`config.mk`:
```
export PLATFORM = asap7
export DESIGN_NAME = fetch_stage_flat
export DESIGN_NICKNAME = d
export VERILOG_FILES = /design/src/rtl/riscv_pkg.sv /design/src/rtl/fetch_stage_if.sv /design/src/rtl/fetch_stage_if_id_reg.sv /design/src/rtl/fetch_stage.sv /design/src/flat_wrapper.sv
export SDC_FILE = /design/constraint.sdc
export NUM_CORES = 1
export LEC_CHECK = 0
export ABC_AREA = 1
export ABC_CLOCK_PERIOD_IN_PS = 960
export BUFFER_PORTS_ARGS = -buffer_cell BUFx4_ASAP7_75t_R
export CORE_MARGIN = 1
export CORE_UTILIZATION = 53
export CORNER = WC
export DETAILED_ROUTE_END_ITERATION = 8
export PLACE_DENSITY_LB_ADDON = 0.3
export SLEW_MARGIN = 20
export SYNTH_ARGS = -nofsm -noshare
export SYNTH_HDL_FRONTEND = slang
export SYNTH_SLANG_ARGS = --single-unit
```
`constraint.sdc`:
```
# times in ps, capacitances in fF
create_clock -name clk -period 960 [get_ports clk]
set_input_delay 96 -clock clk [delete_from_list [all_inputs] [get_ports clk]]
set_output_delay 96 -clock clk [all_outputs]
set_load 0.5 [all_outputs]
```
`src/rtl/riscv_pkg.sv`:
```
// Shared RV32I core definitions: next-PC select encodings, bubble word and
// the IF/ID pipeline payload.
package riscv_pkg;

  localparam int unsigned XLEN = 32;

  typedef enum logic [1:0] {
    PCSRC_PLUS4  = 2'b00,
    PCSRC_TARGET = 2'b01,
    PCSRC_JALR   = 2'b10,
    PCSRC_RSVD   = 2'b11
  } pcSrc_t;

  localparam logic [XLEN-1:0] NOP_INSTR = 32'h0000_0013;

  typedef struct packed {
    logic [XLEN-1:0] instr;
    logic [XLEN-1:0] pc;
    logic [XLEN-1:0] pcPlus4;
  } ifIdPayload_t;

  localparam int unsigned IFID_W = $bits(ifIdPayload_t);

endpackage

```
`src/rtl/fetch_stage_if.sv`:
```
// Signals between the fetch stage and the execute resolver, hazard unit,
// instruction memory and decode.
interface fetch_stage_if;
  import riscv_pkg::*;

  logic [1:0]      PCSrcE;
  logic [XLEN-1:0] PCTargetE;
  logic [XLEN-1:0] ALUResultE;
  logic            StallF;
  logic            StallD;
  logic            FlushD;
  logic [XLEN-1:0] InstrF;
  logic [XLEN-1:0] PCF;
  logic [XLEN-1:0] InstrD;
  logic [XLEN-1:0] PCD;
  logic [XLEN-1:0] PCPlus4D;
  logic            MisalignF;

  modport master (
    output PCSrcE, PCTargetE, ALUResultE, StallF, StallD, FlushD, InstrF,
    input  PCF, InstrD, PCD, PCPlus4D, MisalignF
  );

  modport slave (
    input  PCSrcE, PCTargetE, ALUResultE, StallF, StallD, FlushD, InstrF,
    output PCF, InstrD, PCD, PCPlus4D, MisalignF
  );

endinterface

```
`src/rtl/fetch_stage_if_id_reg.sv`:
```
// Generic pipeline register with clear (priority) and enable; reused for
// every inter-stage register of the core.
module if_id_reg #(
  parameter int unsigned     W       = 32,
  parameter logic [W-1:0]    RST_VAL = '0,
  parameter logic [W-1:0]    CLR_VAL = '0
) (
  input  logic         clk,
  input  logic         rst,
  input  logic         en,
  input  logic         clr,
  input  logic [W-1:0] d,
  output logic [W-1:0] q
);

  always_ff @(posedge clk or posedge rst) begin
    if (rst)      q <= RST_VAL;
    else if (clr) q <= CLR_VAL;
    else if (en)  q <= d;
  end

endmodule

```
`src/rtl/fetch_stage.sv`:
```
// IF stage of the 5-stage RV32I core: PC register, next-PC select, sticky
// misaligned-redirect flag and the IF/ID pipeline register.
module fetch_stage #(
  parameter logic [31:0] RESET_PC  = 32'h0000_0000,
  parameter logic [31:0] NOP_INSTR = riscv_pkg::NOP_INSTR
) (
  input  logic          clk,
  input  logic          rst,
  fetch_stage_if.slave  bus
);
  import riscv_pkg::*;

  localparam ifIdPayload_t IFID_BUBBLE = '{instr: NOP_INSTR, pc: '0, pcPlus4: '0};

  logic [XLEN-1:0] pcF;
  logic [XLEN-1:0] pcPlus4F;
  logic [XLEN-1:0] pcNext;
  logic            redirect;
  logic            misalignHit;
  logic            misalignF;
  pcSrc_t          pcSrc;
  ifIdPayload_t    ifIdD;
  ifIdPayload_t    ifIdQ;

  assign pcPlus4F = pcF + XLEN'(4);

  // Next-PC select; the reserved encoding behaves like sequential fetch
  always_comb begin
    pcSrc       = pcSrc_t'(bus.PCSrcE);
    pcNext      = pcPlus4F;
    redirect    = 1'b0;
    misalignHit = 1'b0;
    case (pcSrc)
      PCSRC_TARGET: begin
        pcNext      = bus.PCTargetE;
        redirect    = 1'b1;
        misalignHit = |bus.PCTargetE[1:0];
      end
      PCSRC_JALR: begin
        pcNext      = bus.ALUResultE & ~XLEN'(1);
        redirect    = 1'b1;
        misalignHit = bus.ALUResultE[1];
      end
      default: ;
    endcase
  end

  // A taken redirect overrides a fetch stall
  always_ff @(posedge clk or posedge rst) begin
    if (rst)                          pcF <= RESET_PC;
    else if (redirect || !bus.StallF) pcF <= pcNext;
  end

  always_ff @(posedge clk or posedge rst) begin
    if (rst)                          misalignF <= 1'b0;
    else if (redirect && misalignHit) misalignF <= 1'b1;
  end

  assign ifIdD = '{instr: bus.InstrF, pc: pcF, pcPlus4: pcPlus4F};

  if_id_reg #(
    .W       (IFID_W),
    .RST_VAL (IFID_BUBBLE),
    .CLR_VAL (IFID_BUBBLE)
  ) u_if_id_reg (
    .clk (clk),
    .rst (rst),
    .en  (!bus.StallD),
    .clr (bus.FlushD),
    .d   (ifIdD),
    .q   (ifIdQ)
  );

  assign bus.PCF       = pcF;
  assign bus.InstrD    = ifIdQ.instr;
  assign bus.PCD       = ifIdQ.pc;
  assign bus.PCPlus4D  = ifIdQ.pcPlus4;
  assign bus.MisalignF = misalignF;

endmodule

```
`src/flat_wrapper.sv`:
```
// flat-port wrapper written by rule: the top's interface ports become plain ports
module fetch_stage_flat import riscv_pkg::*;
#(
  parameter logic [31:0] RESET_PC  = 32'h0000_0000,
  parameter logic [31:0] NOP_INSTR = riscv_pkg::NOP_INSTR
)
  (clk, rst, bus_PCSrcE, bus_PCTargetE, bus_ALUResultE, bus_StallF, bus_StallD, bus_FlushD, bus_InstrF, bus_PCF, bus_InstrD, bus_PCD, bus_PCPlus4D, bus_MisalignF);
  fetch_stage_if bus_i ();
  input  logic clk;
  input  logic rst;
  input wire logic [$bits(bus_i.PCSrcE)-1:0] bus_PCSrcE;
  input wire logic [$bits(bus_i.PCTargetE)-1:0] bus_PCTargetE;
  input wire logic [$bits(bus_i.ALUResultE)-1:0] bus_ALUResultE;
  input wire logic [$bits(bus_i.StallF)-1:0] bus_StallF;
  input wire logic [$bits(bus_i.StallD)-1:0] bus_StallD;
  input wire logic [$bits(bus_i.FlushD)-1:0] bus_FlushD;
  input wire logic [$bits(bus_i.InstrF)-1:0] bus_InstrF;
  output wire logic [$bits(bus_i.PCF)-1:0] bus_PCF;
  output wire logic [$bits(bus_i.InstrD)-1:0] bus_InstrD;
  output wire logic [$bits(bus_i.PCD)-1:0] bus_PCD;
  output wire logic [$bits(bus_i.PCPlus4D)-1:0] bus_PCPlus4D;
  output wire logic [$bits(bus_i.MisalignF)-1:0] bus_MisalignF;
  assign bus_i.PCSrcE = bus_PCSrcE;
  assign bus_i.PCTargetE = bus_PCTargetE;
  assign bus_i.ALUResultE = bus_ALUResultE;
  assign bus_i.StallF = bus_StallF;
  assign bus_i.StallD = bus_StallD;
  assign bus_i.FlushD = bus_FlushD;
  assign bus_i.InstrF = bus_InstrF;
  assign bus_PCF = bus_i.PCF;
  assign bus_InstrD = bus_i.InstrD;
  assign bus_PCD = bus_i.PCD;
  assign bus_PCPlus4D = bus_i.PCPlus4D;
  assign bus_MisalignF = bus_i.MisalignF;
  fetch_stage #(.RESET_PC(RESET_PC), .NOP_INSTR(NOP_INSTR)) u_core (.clk(clk), .rst(rst), .bus(bus_i));
endmodule
```
==> results of run 1 <==
==> worst paths after layout <==
check	slack (ps)	end
setup / recovery	507	u_core.bus.PCF[10]
hold / removal	16	u_core.u_if_id_reg.q[85]
setup reg to reg	518	u_core.u_if_id_reg.q[31]
hold reg to reg	84	u_core.u_if_id_reg.q[23]
max in group asynchronous	676	u_core.u_if_id_reg.q[68]
min in group asynchronous	20	u_core.u_if_id_reg.q[92]
==> placed cells by master (no fill, tap or decap), types with 18 or more instances in the layout <==
master,n
DFFASRHQNx1,127
INVx1,137
TIEHIx1,127
BUFx4,231
NOR2x1,45
AND3x1,24
NAND2x1,56
NAND3x1,19
AO22x1,86
AO21x1,29
AOI221x1,18
==> final cells by class <==
| cell class | instances | area (um2) | area share |
|---|---|---|---|
| clock buffer | 19 | 3.65 | 0.0268 |
| clock inverter | 12 | 1.25 | 0.00923 |
| inverter | 141 | 6.28 | 0.0463 |
| multi-input combinational | 362 | 42.8 | 0.315 |
| sequential | 127 | 48.1 | 0.354 |
| tap | 100 | 2.92 | 0.0215 |
| tie | 127 | 5.55 | 0.0409 |
| timing repair buffer | 240 | 25.2 | 0.186 |
==> cells by family after synthesis <==
family	after synthesis	synth area share
xor+xnor	15	0.0244
flops	127	0.480
compound gates	181	0.236
buf+inv	182	0.0930
other cells	1	0.000436
simple gates	166	0.166
==> flip-flops by register name, summed over array words and instances, names as in the netlist <==
| name | flops |
|---|---|
| u_core.u_if_id_reg.q | 94 |
| u_core.bus.MisalignF | 1 |
| u_core.bus.PCF | 32 |
==> routing by layer <==
layer | up-vias | track usage
M6 | 0 | 0
M1 | 2771 | -
M5 | 0 | 0.0436
M3 | 567 | 0.230
M7 | - | 0
M2 | 4032 | 0.264
M4 | 151 | 0.0430
==> power breakdown <==
part	internal [uW]	switching, uW	leakage, uW
clock network	66.6	52.1	0.0915
registers	107	12.8	0.275
logic	52.3	46.1	0.994
total	226	111	1.36
==> per-stage QoR <==
stage / total power (uW) / cells / hold WS, ps
floorplan: 179 / 798 / 80.0
global placement: 219 / 1093 / 82.4
detailed placement: 220 / 1093 / 84.3
CTS: 338 / 1124 / 12.9
global route: 350 / 1128 / 7.52
finish: 338 / 1128 / 16.1
==> critical path, stage by stage <==
cell,delay [ps]
BUFx4,34
INVx1,24
AND2x2,116
NOR2x1,58
AND2x4,76
INVx1,79
AO21x1,47
==> flow_summary.ini, run 1 <==
[outcome]
status = complete, no violations

[min_path]
min_path_cells = 2
min_path_type = in -> reg
hp-start = bus_InstrF[21]

[synthesis]
async_flop_share = 1.00
syn_avg_cell_area_um2 = 0.149
synth_common_cells = INVx1, DFFASRHQNx1, AO22x1
ys_ff_latch = 127
ys_top_cells_by_area = DFFASRHQNx1, AO22x1, INVx1
synthFlopType = DFFASRHQNx1
synth_cell_types = 29
ys_warn_count = 1
synth.most_common_cell = INVx1
synth_top_area_cell = DFFASRHQNx1
yosysTopAreaCellShare = 0.480
seq_area_frac_synth = 0.480
syn_area_um2 = 100
syn_inst = 672

[die]
core_area_um2 = 185
initial_core_util = 0.542
dieHeight_um = 15.8
num_rows = 50
die_w_um = 15.8
io_pins = 232
die-area_um2 = 248

[power_and_ir_drop]
power_density_nw_per_um2 = 2490
p_leak_uw = 1.36
vdd_ir_drop_max_mv = 1.31

[routing]
drc = 0
finalWirelength_mm = 2.35
via_count = 7521
wl_m3_mm = 1.11
top_layer = M5
vias_per_cell = 6.67
dr.pass1.iters = 4
m2Wirelength_um = 816
wl_m4_um = 281
first_iter_violations = 211
antenna_left = 0
wl_per_cell_um = 2.08

[worst_setup_path]
reg2reg_from = u_core.bus.PCF[11]
crit_path_end_kind = flip-flop
path_class = in -> reg
startpoint_type = primary input
cp.required_ps = 1040
r2r_cells = 8
crit_fanout = 32
crit_start = bus_PCSrcE[1]
cp.arrival_ps = 534

[cts]
cts_max_level = 4
clkSinkCount = 127
cts_resized = 0
cts_hold_buf = 0
clock_path_buffers = 2
clk_latency_ps = 122
clk_pin_slew_ps = 23
cts_buffers = 17
post-cts-setup-buffer-count = 0
clock-root-buffer = BUFx4
cts_tree = built

[sta]
relSlewSlack = 0.330
hold_viol_final = 0
final-setup-viol-count = 0
fin_tns_setup_ps = 0
worst_pin_slew_ps = 214
min_period_ps = 453
rsz0062_at_grt = no
fin_crit_sh = 0.472
fin_skew_ps = 7.86
setup_ws_ps = 507
slew_viol_final = 0
fmax_mhz = 2210

[finish]
antennaDiodeCount = 0
nNetsFinal = 1119
final_layout_size_suffix_gt1_frac = 0.304
n_fill_cell = 965
syn_to_final_growth_pct = 35.4
final_area_um2 = 136
fin_util = 0.734

[placed_design]
portBuffers = 230
gp_congestion = 0.565
hpwlAfterDp_mm = 1.76
place_area_um2 = 130
pre_cts_ws_ps = 393

[grt]
gr-total-overflow = 0
grt_use_total = 0.118
grt_pass1_wl_mm = 3.74
grt_max_degree = 79
grt_pass1_vias = 7310

[flow_run]
drv_cap = 0
No activity file was read; power rests on OpenSTA's default activity.
==> run 2: changes to the inputs <==
--- a/config.mk
+++ b/config.mk
@@ -6,10 +6,10 @@
 export NUM_CORES = 1
 export LEC_CHECK = 0
 export ABC_AREA = 1
-export ABC_CLOCK_PERIOD_IN_PS = 960
+export ABC_CLOCK_PERIOD_IN_PS = 380
 export BUFFER_PORTS_ARGS = -buffer_cell BUFx4_ASAP7_75t_R
 export CORE_MARGIN = 1
-export CORE_UTILIZATION = 53
+export CORE_UTILIZATION = 48
 export CORNER = WC
 export DETAILED_ROUTE_END_ITERATION = 8
 export PLACE_DENSITY_LB_ADDON = 0.3
==> constraint.sdc (replaced) <==
# times in ps, capacitances in fF
create_clock -name clk -period 380 [get_ports clk]
set_input_delay 38 -clock clk [delete_from_list [all_inputs] [get_ports clk]]
set_output_delay 38 -clock clk [all_outputs]
set_load 0.5 [all_outputs]
==> flow_summary.ini, run 2 (synthesis gave the netlist of run 1 again) <==
[routing]
finalWirelength_mm = 2.66
dr.pass1.iters = 3
vias_per_cell = 6.39
wl_per_cell_um = 1.97
antenna_left = 0
via_count = 8647
drc = 0
first_iter_violations = 134

[min_path]
worst_hold_path.endpoint = u_core.bus.PCF[6]
min_path_cells = 4
hp-start = bus_PCTargetE[6]
min_path_type = in -> reg

[grt]
grt_pass1_vias = 8217
grt_max_degree = 51
grt_use_total = 0.120
gr-total-overflow = 0
grt_pass1_wl_mm = 4.10

[finish]
largest_reg_flops = 94
final_common_cell = BUFx4
final_layout_size_suffix_gt1_frac = 0.444
n_fill_cell = 979
regArea_um2 = 48.1
largest_register = u_core.u_if_id_reg.q
syn_to_final_growth_pct = 52.2
nNetsFinal = 1338
final_area_um2 = 153
antennaDiodeCount = 0
multi_input_area_um2 = 43.2
layout_common_cells = BUFx4, BUFx2, DFFASRHQNx1, TIEHIx1, INVx1

[worst_setup_path]
path_cells = NOR2x2 > NAND2x2 > NOR2x2 > NAND3x1 > NAND2x2 > NAND2x1 > OAI22x1
r2r_slack_ps = -12
critPathSlowestCell = DFFASRHQNx1
startpoint_type = flip-flop
cpPeakStageDelay_ps = 108
cp.arrival_ps = 477
reg2reg_to = u_core.u_if_id_reg.q[25]
reg2reg_from = u_core.bus.PCF[2]
cp.required_ps = 465
r2r_cells = 7
crit_fanout = 6
path_class = reg -> reg
cpLargestDelayFamily = simple AND/OR/NAND/NOR gates
crit_path_end_kind = flip-flop
path_buf_inv = 0

[cts]
clkSinkCount = 127
clk_latency_ps = 125
cts_max_level = 4
clk_pin_slew_ps = 23
cts_buffers = 17
clock-root-buffer = BUFx4
clock_path_buffers = 2
cts_tree = built

[power_and_ir_drop]
power_density_nw_per_um2 = 6010
vdd_ir_drop_max_mv = 2.73
p_leak_uw = 1.59

[die]
num_rows = 53
die-area_um2 = 271
initial_core_util = 0.486
die_w_um = 16.5
core_area_um2 = 206
dieHeight_um = 16.5
io_pins = 232

[sta]
min_period_ps = 392
fin_skew_ps = 8.95
relSlewSlack = 0.487
setup_ws_ps = -11.9
final-setup-viol-count = 20
fmax_mhz = 2550
rsz0062_at_grt = yes
slew_viol_final = 0
whs_ps = 8.30
fin_crit_sh = 1.03
worst_pin_slew_ps = 164
hold_viol_final = 0

[placed_design]
portBuffers = 230
place_area_um2 = 134
gp_congestion = 0.572
hpwlAfterDp_mm = 1.90

[outcome]
violations = negative setup slack
status = finished, violations left

[flow_run]
drv_cap = 0
run 2: cell types whose count changed in the layout (fill, tap and decap cells not counted), moves of 4 or more:
cell     before  now
INVx1       137  122
INVx2         2   14
NAND2x1      56   52
BUFx6f        0    4
BUFx3         1   30
NAND2x2       7   11
INVx4         2    6
BUFx2         3  194
run 2: report_power, final:
part           total (uW)  switching, uW  internal (uW)  leakage [uW]
Combinational         322            146            175          1.22
Clock                 305            141            164        0.0927
Sequential            292           22.1            269         0.275
run 2: per-layer routing:
metal,vias to the layer above,track usage,wire length (um)
M6,0,0,0
M7,-,0,0
M1,3210,-,-
M4,156,0.0412,327
M5,0,0.0343,129
M3,614,0.247,1330
M2,4667,0.267,874
run 2: timing repair:
action / CTS / global route
setup endpoints to repair: 33 / 65
setup buffers: 8 / 22
resized for setup: 11 / 40
hold buffers: 144 / 1
pin swaps: 20 / 30
hold endpoints to repair: 99 / 1
run 2: worst max-delay path by stage:
stage	from	to	slack, ps	cells past startpoint
final	u_core.bus.PCF[2]	u_core.u_if_id_reg.q[25]	-12	7
after global routing	u_core.bus.PCF[2]	u_core.u_if_id_reg.q[22]	-24	7
after detailed placement	bus_PCSrcE[1]	u_core.bus.PCF[8]	-14	7
after CTS	u_core.bus.PCF[6]	u_core.bus.PCF[12]	-9	7
after floorplan	u_core.bus.PCF[16]	u_core.u_if_id_reg.q[31]	-12	8
after global placement	bus_PCSrcE[1]	u_core.bus.PCF[4]	-6	7
run 2: layout make-up:
type,count,share of cell area
clock buffers,18,0.0225
clock inverters,14,0.0115
inverters,141,0.0431
multi-input cells,362,0.283
flip-flops and latches,127,0.315
well taps,106,0.0202
tie cells,127,0.0364
repair buffers,459,0.269
run 2: worst reg2reg max path: cells and delay by family (launching register included):
kind	cells	stage delay [ps]
AO/OA/AOI/OAI	1	23
flip-flops	1	108
AND/OR/NAND/NOR	6	221
run 2: metrics by stage:
step / setup WS, ps / total power (uW) / util / std cells / TNS, ps
2_1_floorplan: -11.7 / 451 / - / 798 / -52.7
3_3_place_gp: -6.17 / 571 / 0.648 / 1147 / -53.4
3_5_place_dp: -13.9 / 572 / 0.648 / 1147 / -125
4_1_cts: -9.31 / 903 / 0.728 / 1331 / -100
5_1_grt: -24.5 / 950 / 0.740 / 1354 / -503
6_report: -11.9 / 918 / 0.740 / 1354 / -118
==> run 3: changes to the inputs <==
--- a/config.mk
+++ b/config.mk
@@ -7,11 +7,11 @@
 export LEC_CHECK = 0
 export ABC_AREA = 1
 export ABC_CLOCK_PERIOD_IN_PS = 380
-export BUFFER_PORTS_ARGS = -buffer_cell BUFx4_ASAP7_75t_R
 export CORE_MARGIN = 1
-export CORE_UTILIZATION = 48
+export CORE_UTILIZATION = 55
 export CORNER = WC
 export DETAILED_ROUTE_END_ITERATION = 8
+export DONT_BUFFER_PORTS = 1
 export PLACE_DENSITY_LB_ADDON = 0.3
 export SLEW_MARGIN = 20
 export SYNTH_ARGS = -nofsm -noshare
==> flow_summary.ini, run 3 (synthesis gave the netlist of run 1 again) <==
[outcome]
status = finished, violations left
violations = negative setup slack

[sta]
rsz0062_at_grt = yes
worst_pin_slew_ps = 211
fin_skew_ps = 7.80
fin_tns_setup_ps = -206
relSlewSlack = 0.339
min_period_ps = 398
hold_viol_final = 0
slew_viol_final = 0
setup_ws_ps = -18.5
fmax_mhz = 2510
fin_crit_sh = 1.05
final-setup-viol-count = 23

[routing]
drc = 0
wl_per_cell_um = 2.23
via_count = 8339
antenna_left = 0
wl_m3_mm = 1.38
top_layer = M5
vias_per_cell = 6.80
finalWirelength_mm = 2.74
first_iter_violations = 210
m2Wirelength_um = 835
wl_m4_um = 386
dr.pass1.iters = 4

[finish]
largest_register = u_core.u_if_id_reg.q
layout_common_cells = BUFx2, INVx1, DFFASRHQNx1, TIEHIx1, AO22x1
final_common_cell = BUFx2
largest_reg_flops = 94
nNetsFinal = 1218
final_layout_size_suffix_gt1_frac = 0.380
n_fill_cell = 784
fin_util = 0.772
syn_to_final_growth_pct = 36.9
antennaDiodeCount = 0
finalNonFillerCells = 1226

[worst_setup_path]
path_class = reg -> reg
cpPeakStageDelay_ps = 108
cp.arrival_ps = 481
crit_start = u_core.bus.PCF[16]
crit_top_cell = NAND2x1
critPathSlowestCell = DFFASRHQNx1
path_cells = NOR2x1 > NAND2x1 > BUFx2 > NOR2x1 > NAND2x1 > OR2x2 > NAND2x1 > OAI22x1
crit_path_end_kind = flip-flop
startpoint_type = flip-flop
cp.required_ps = 463
reg2reg_from = u_core.bus.PCF[16]
crit_fanout = 4

[die]
dieHeight_um = 15.5
die-area_um2 = 240
core_area_um2 = 178
io_pins = 232
die_w_um = 15.5
initial_core_util = 0.564
num_rows = 49

[cts]
clk_pin_slew_ps = 23
cts_max_level = 4
clock_path_buffers = 2
clock-root-buffer = BUFx4
cts_tree = built
cts_buffers = 17
clkSinkCount = 127
clk_latency_ps = 123

[placed_design]
portBuffers = 0
gp_congestion = 0.560
dp.cells = 921
hpwlAfterDp_mm = 1.73

[grt]
grt_max_degree = 59
gr-total-overflow = 0
grt_use_total = 0.130
grt_pass1_vias = 7618
grt_pass1_wl_mm = 4.01

[power_and_ir_drop]
vdd_ir_drop_max_mv = 3.44
p_leak_uw = 1.22
power_density_nw_per_um2 = 6380

[min_path]
hp-start = bus_InstrF[7]
min_path_type = in -> reg

[flow_run]
drv_cap = 0
## run 3: cell count changes in the layout (fill, tap and decap cells not counted), moves of 3 or more
cell   change
BUFx2    +123
BUFx3     -12
BUFx4    -228
INVx1     +11
INVx2      -8
INVx3      -3
INVx4      -3
## run 3: per-layer routing
| metal | vias to the layer above | global-route usage |
|---|---|---|
| M7 | - | 0 |
| M6 | 0 | 0 |
| M5 | 0 | 0.0484 |
| M4 | 150 | 0.0464 |
| M3 | 752 | 0.263 |
| M2 | 4469 | 0.283 |
| M1 | 2968 | - |
## run 3: layout make-up
type	instances	area [um2]	area share
Clock buffer	23	4.27	0.0311
Clock inverter	9	1.11	0.00807
Inverter	141	6.36	0.0463
Multi-Input combinational cell	362	43.7	0.318
Sequential cell	127	48.1	0.351
Tap cell	98	2.86	0.0208
Tie cell	127	5.55	0.0405
Timing Repair Buffer	339	25.4	0.185
## run 3: worst paths after layout
path | to | slack [ps] | cells after the start
max | u_core.u_if_id_reg.q[26] | -18 | 8
min | u_core.u_if_id_reg.q[71] | 4 | 4
max reg2reg | u_core.u_if_id_reg.q[26] | -18 | 8
min reg2reg | u_core.u_if_id_reg.q[29] | 84 | 1
max in group asynchronous | u_core.u_if_id_reg.q[64] | 278 | 5
min in group asynchronous | u_core.u_if_id_reg.q[83] | 14 | 5
## run 3: timing repair
item / 4_1_cts / 5_1_grt
hold endpoints to repair: 140 / 38
setup buffers: 7 / 4
hold buffers: 194 / 68
pin swaps: 18 / 15
setup endpoints to repair: 31 / 47
## run 3: where the power goes
part / internal (uW) / switching (uW) / total [uW] / leakage, uW
combinational: 117 / 140 / 257 / 0.841
clock: 191 / 135 / 326 / 0.102
sequential: 269 / 22.7 / 292 / 0.275
## run 3: stage by stage
stage / power, uW / setup slack, ps / hold slack, ps / instance area, um2
finish: 876 / -18.5 / 4.28 / 137
global route: 902 / -26.3 / 0.0190 / 137
CTS: 859 / -11.6 / -32.4 / 132
detailed placement: 495 / -7.44 / 44.5 / 111
global placement: 492 / -7.94 / 41.2 / 111
floorplan: 451 / -11.7 / 47.9 / 106
## run 3: critical path: cells and delay by family (launching register included)
| kind | cells | cell delay (ps) |
|---|---|---|
| flops | 1 | 108 |
| compound gates | 1 | 21 |
| buf+inv | 1 | 40 |
| simple gates | 6 | 188 |
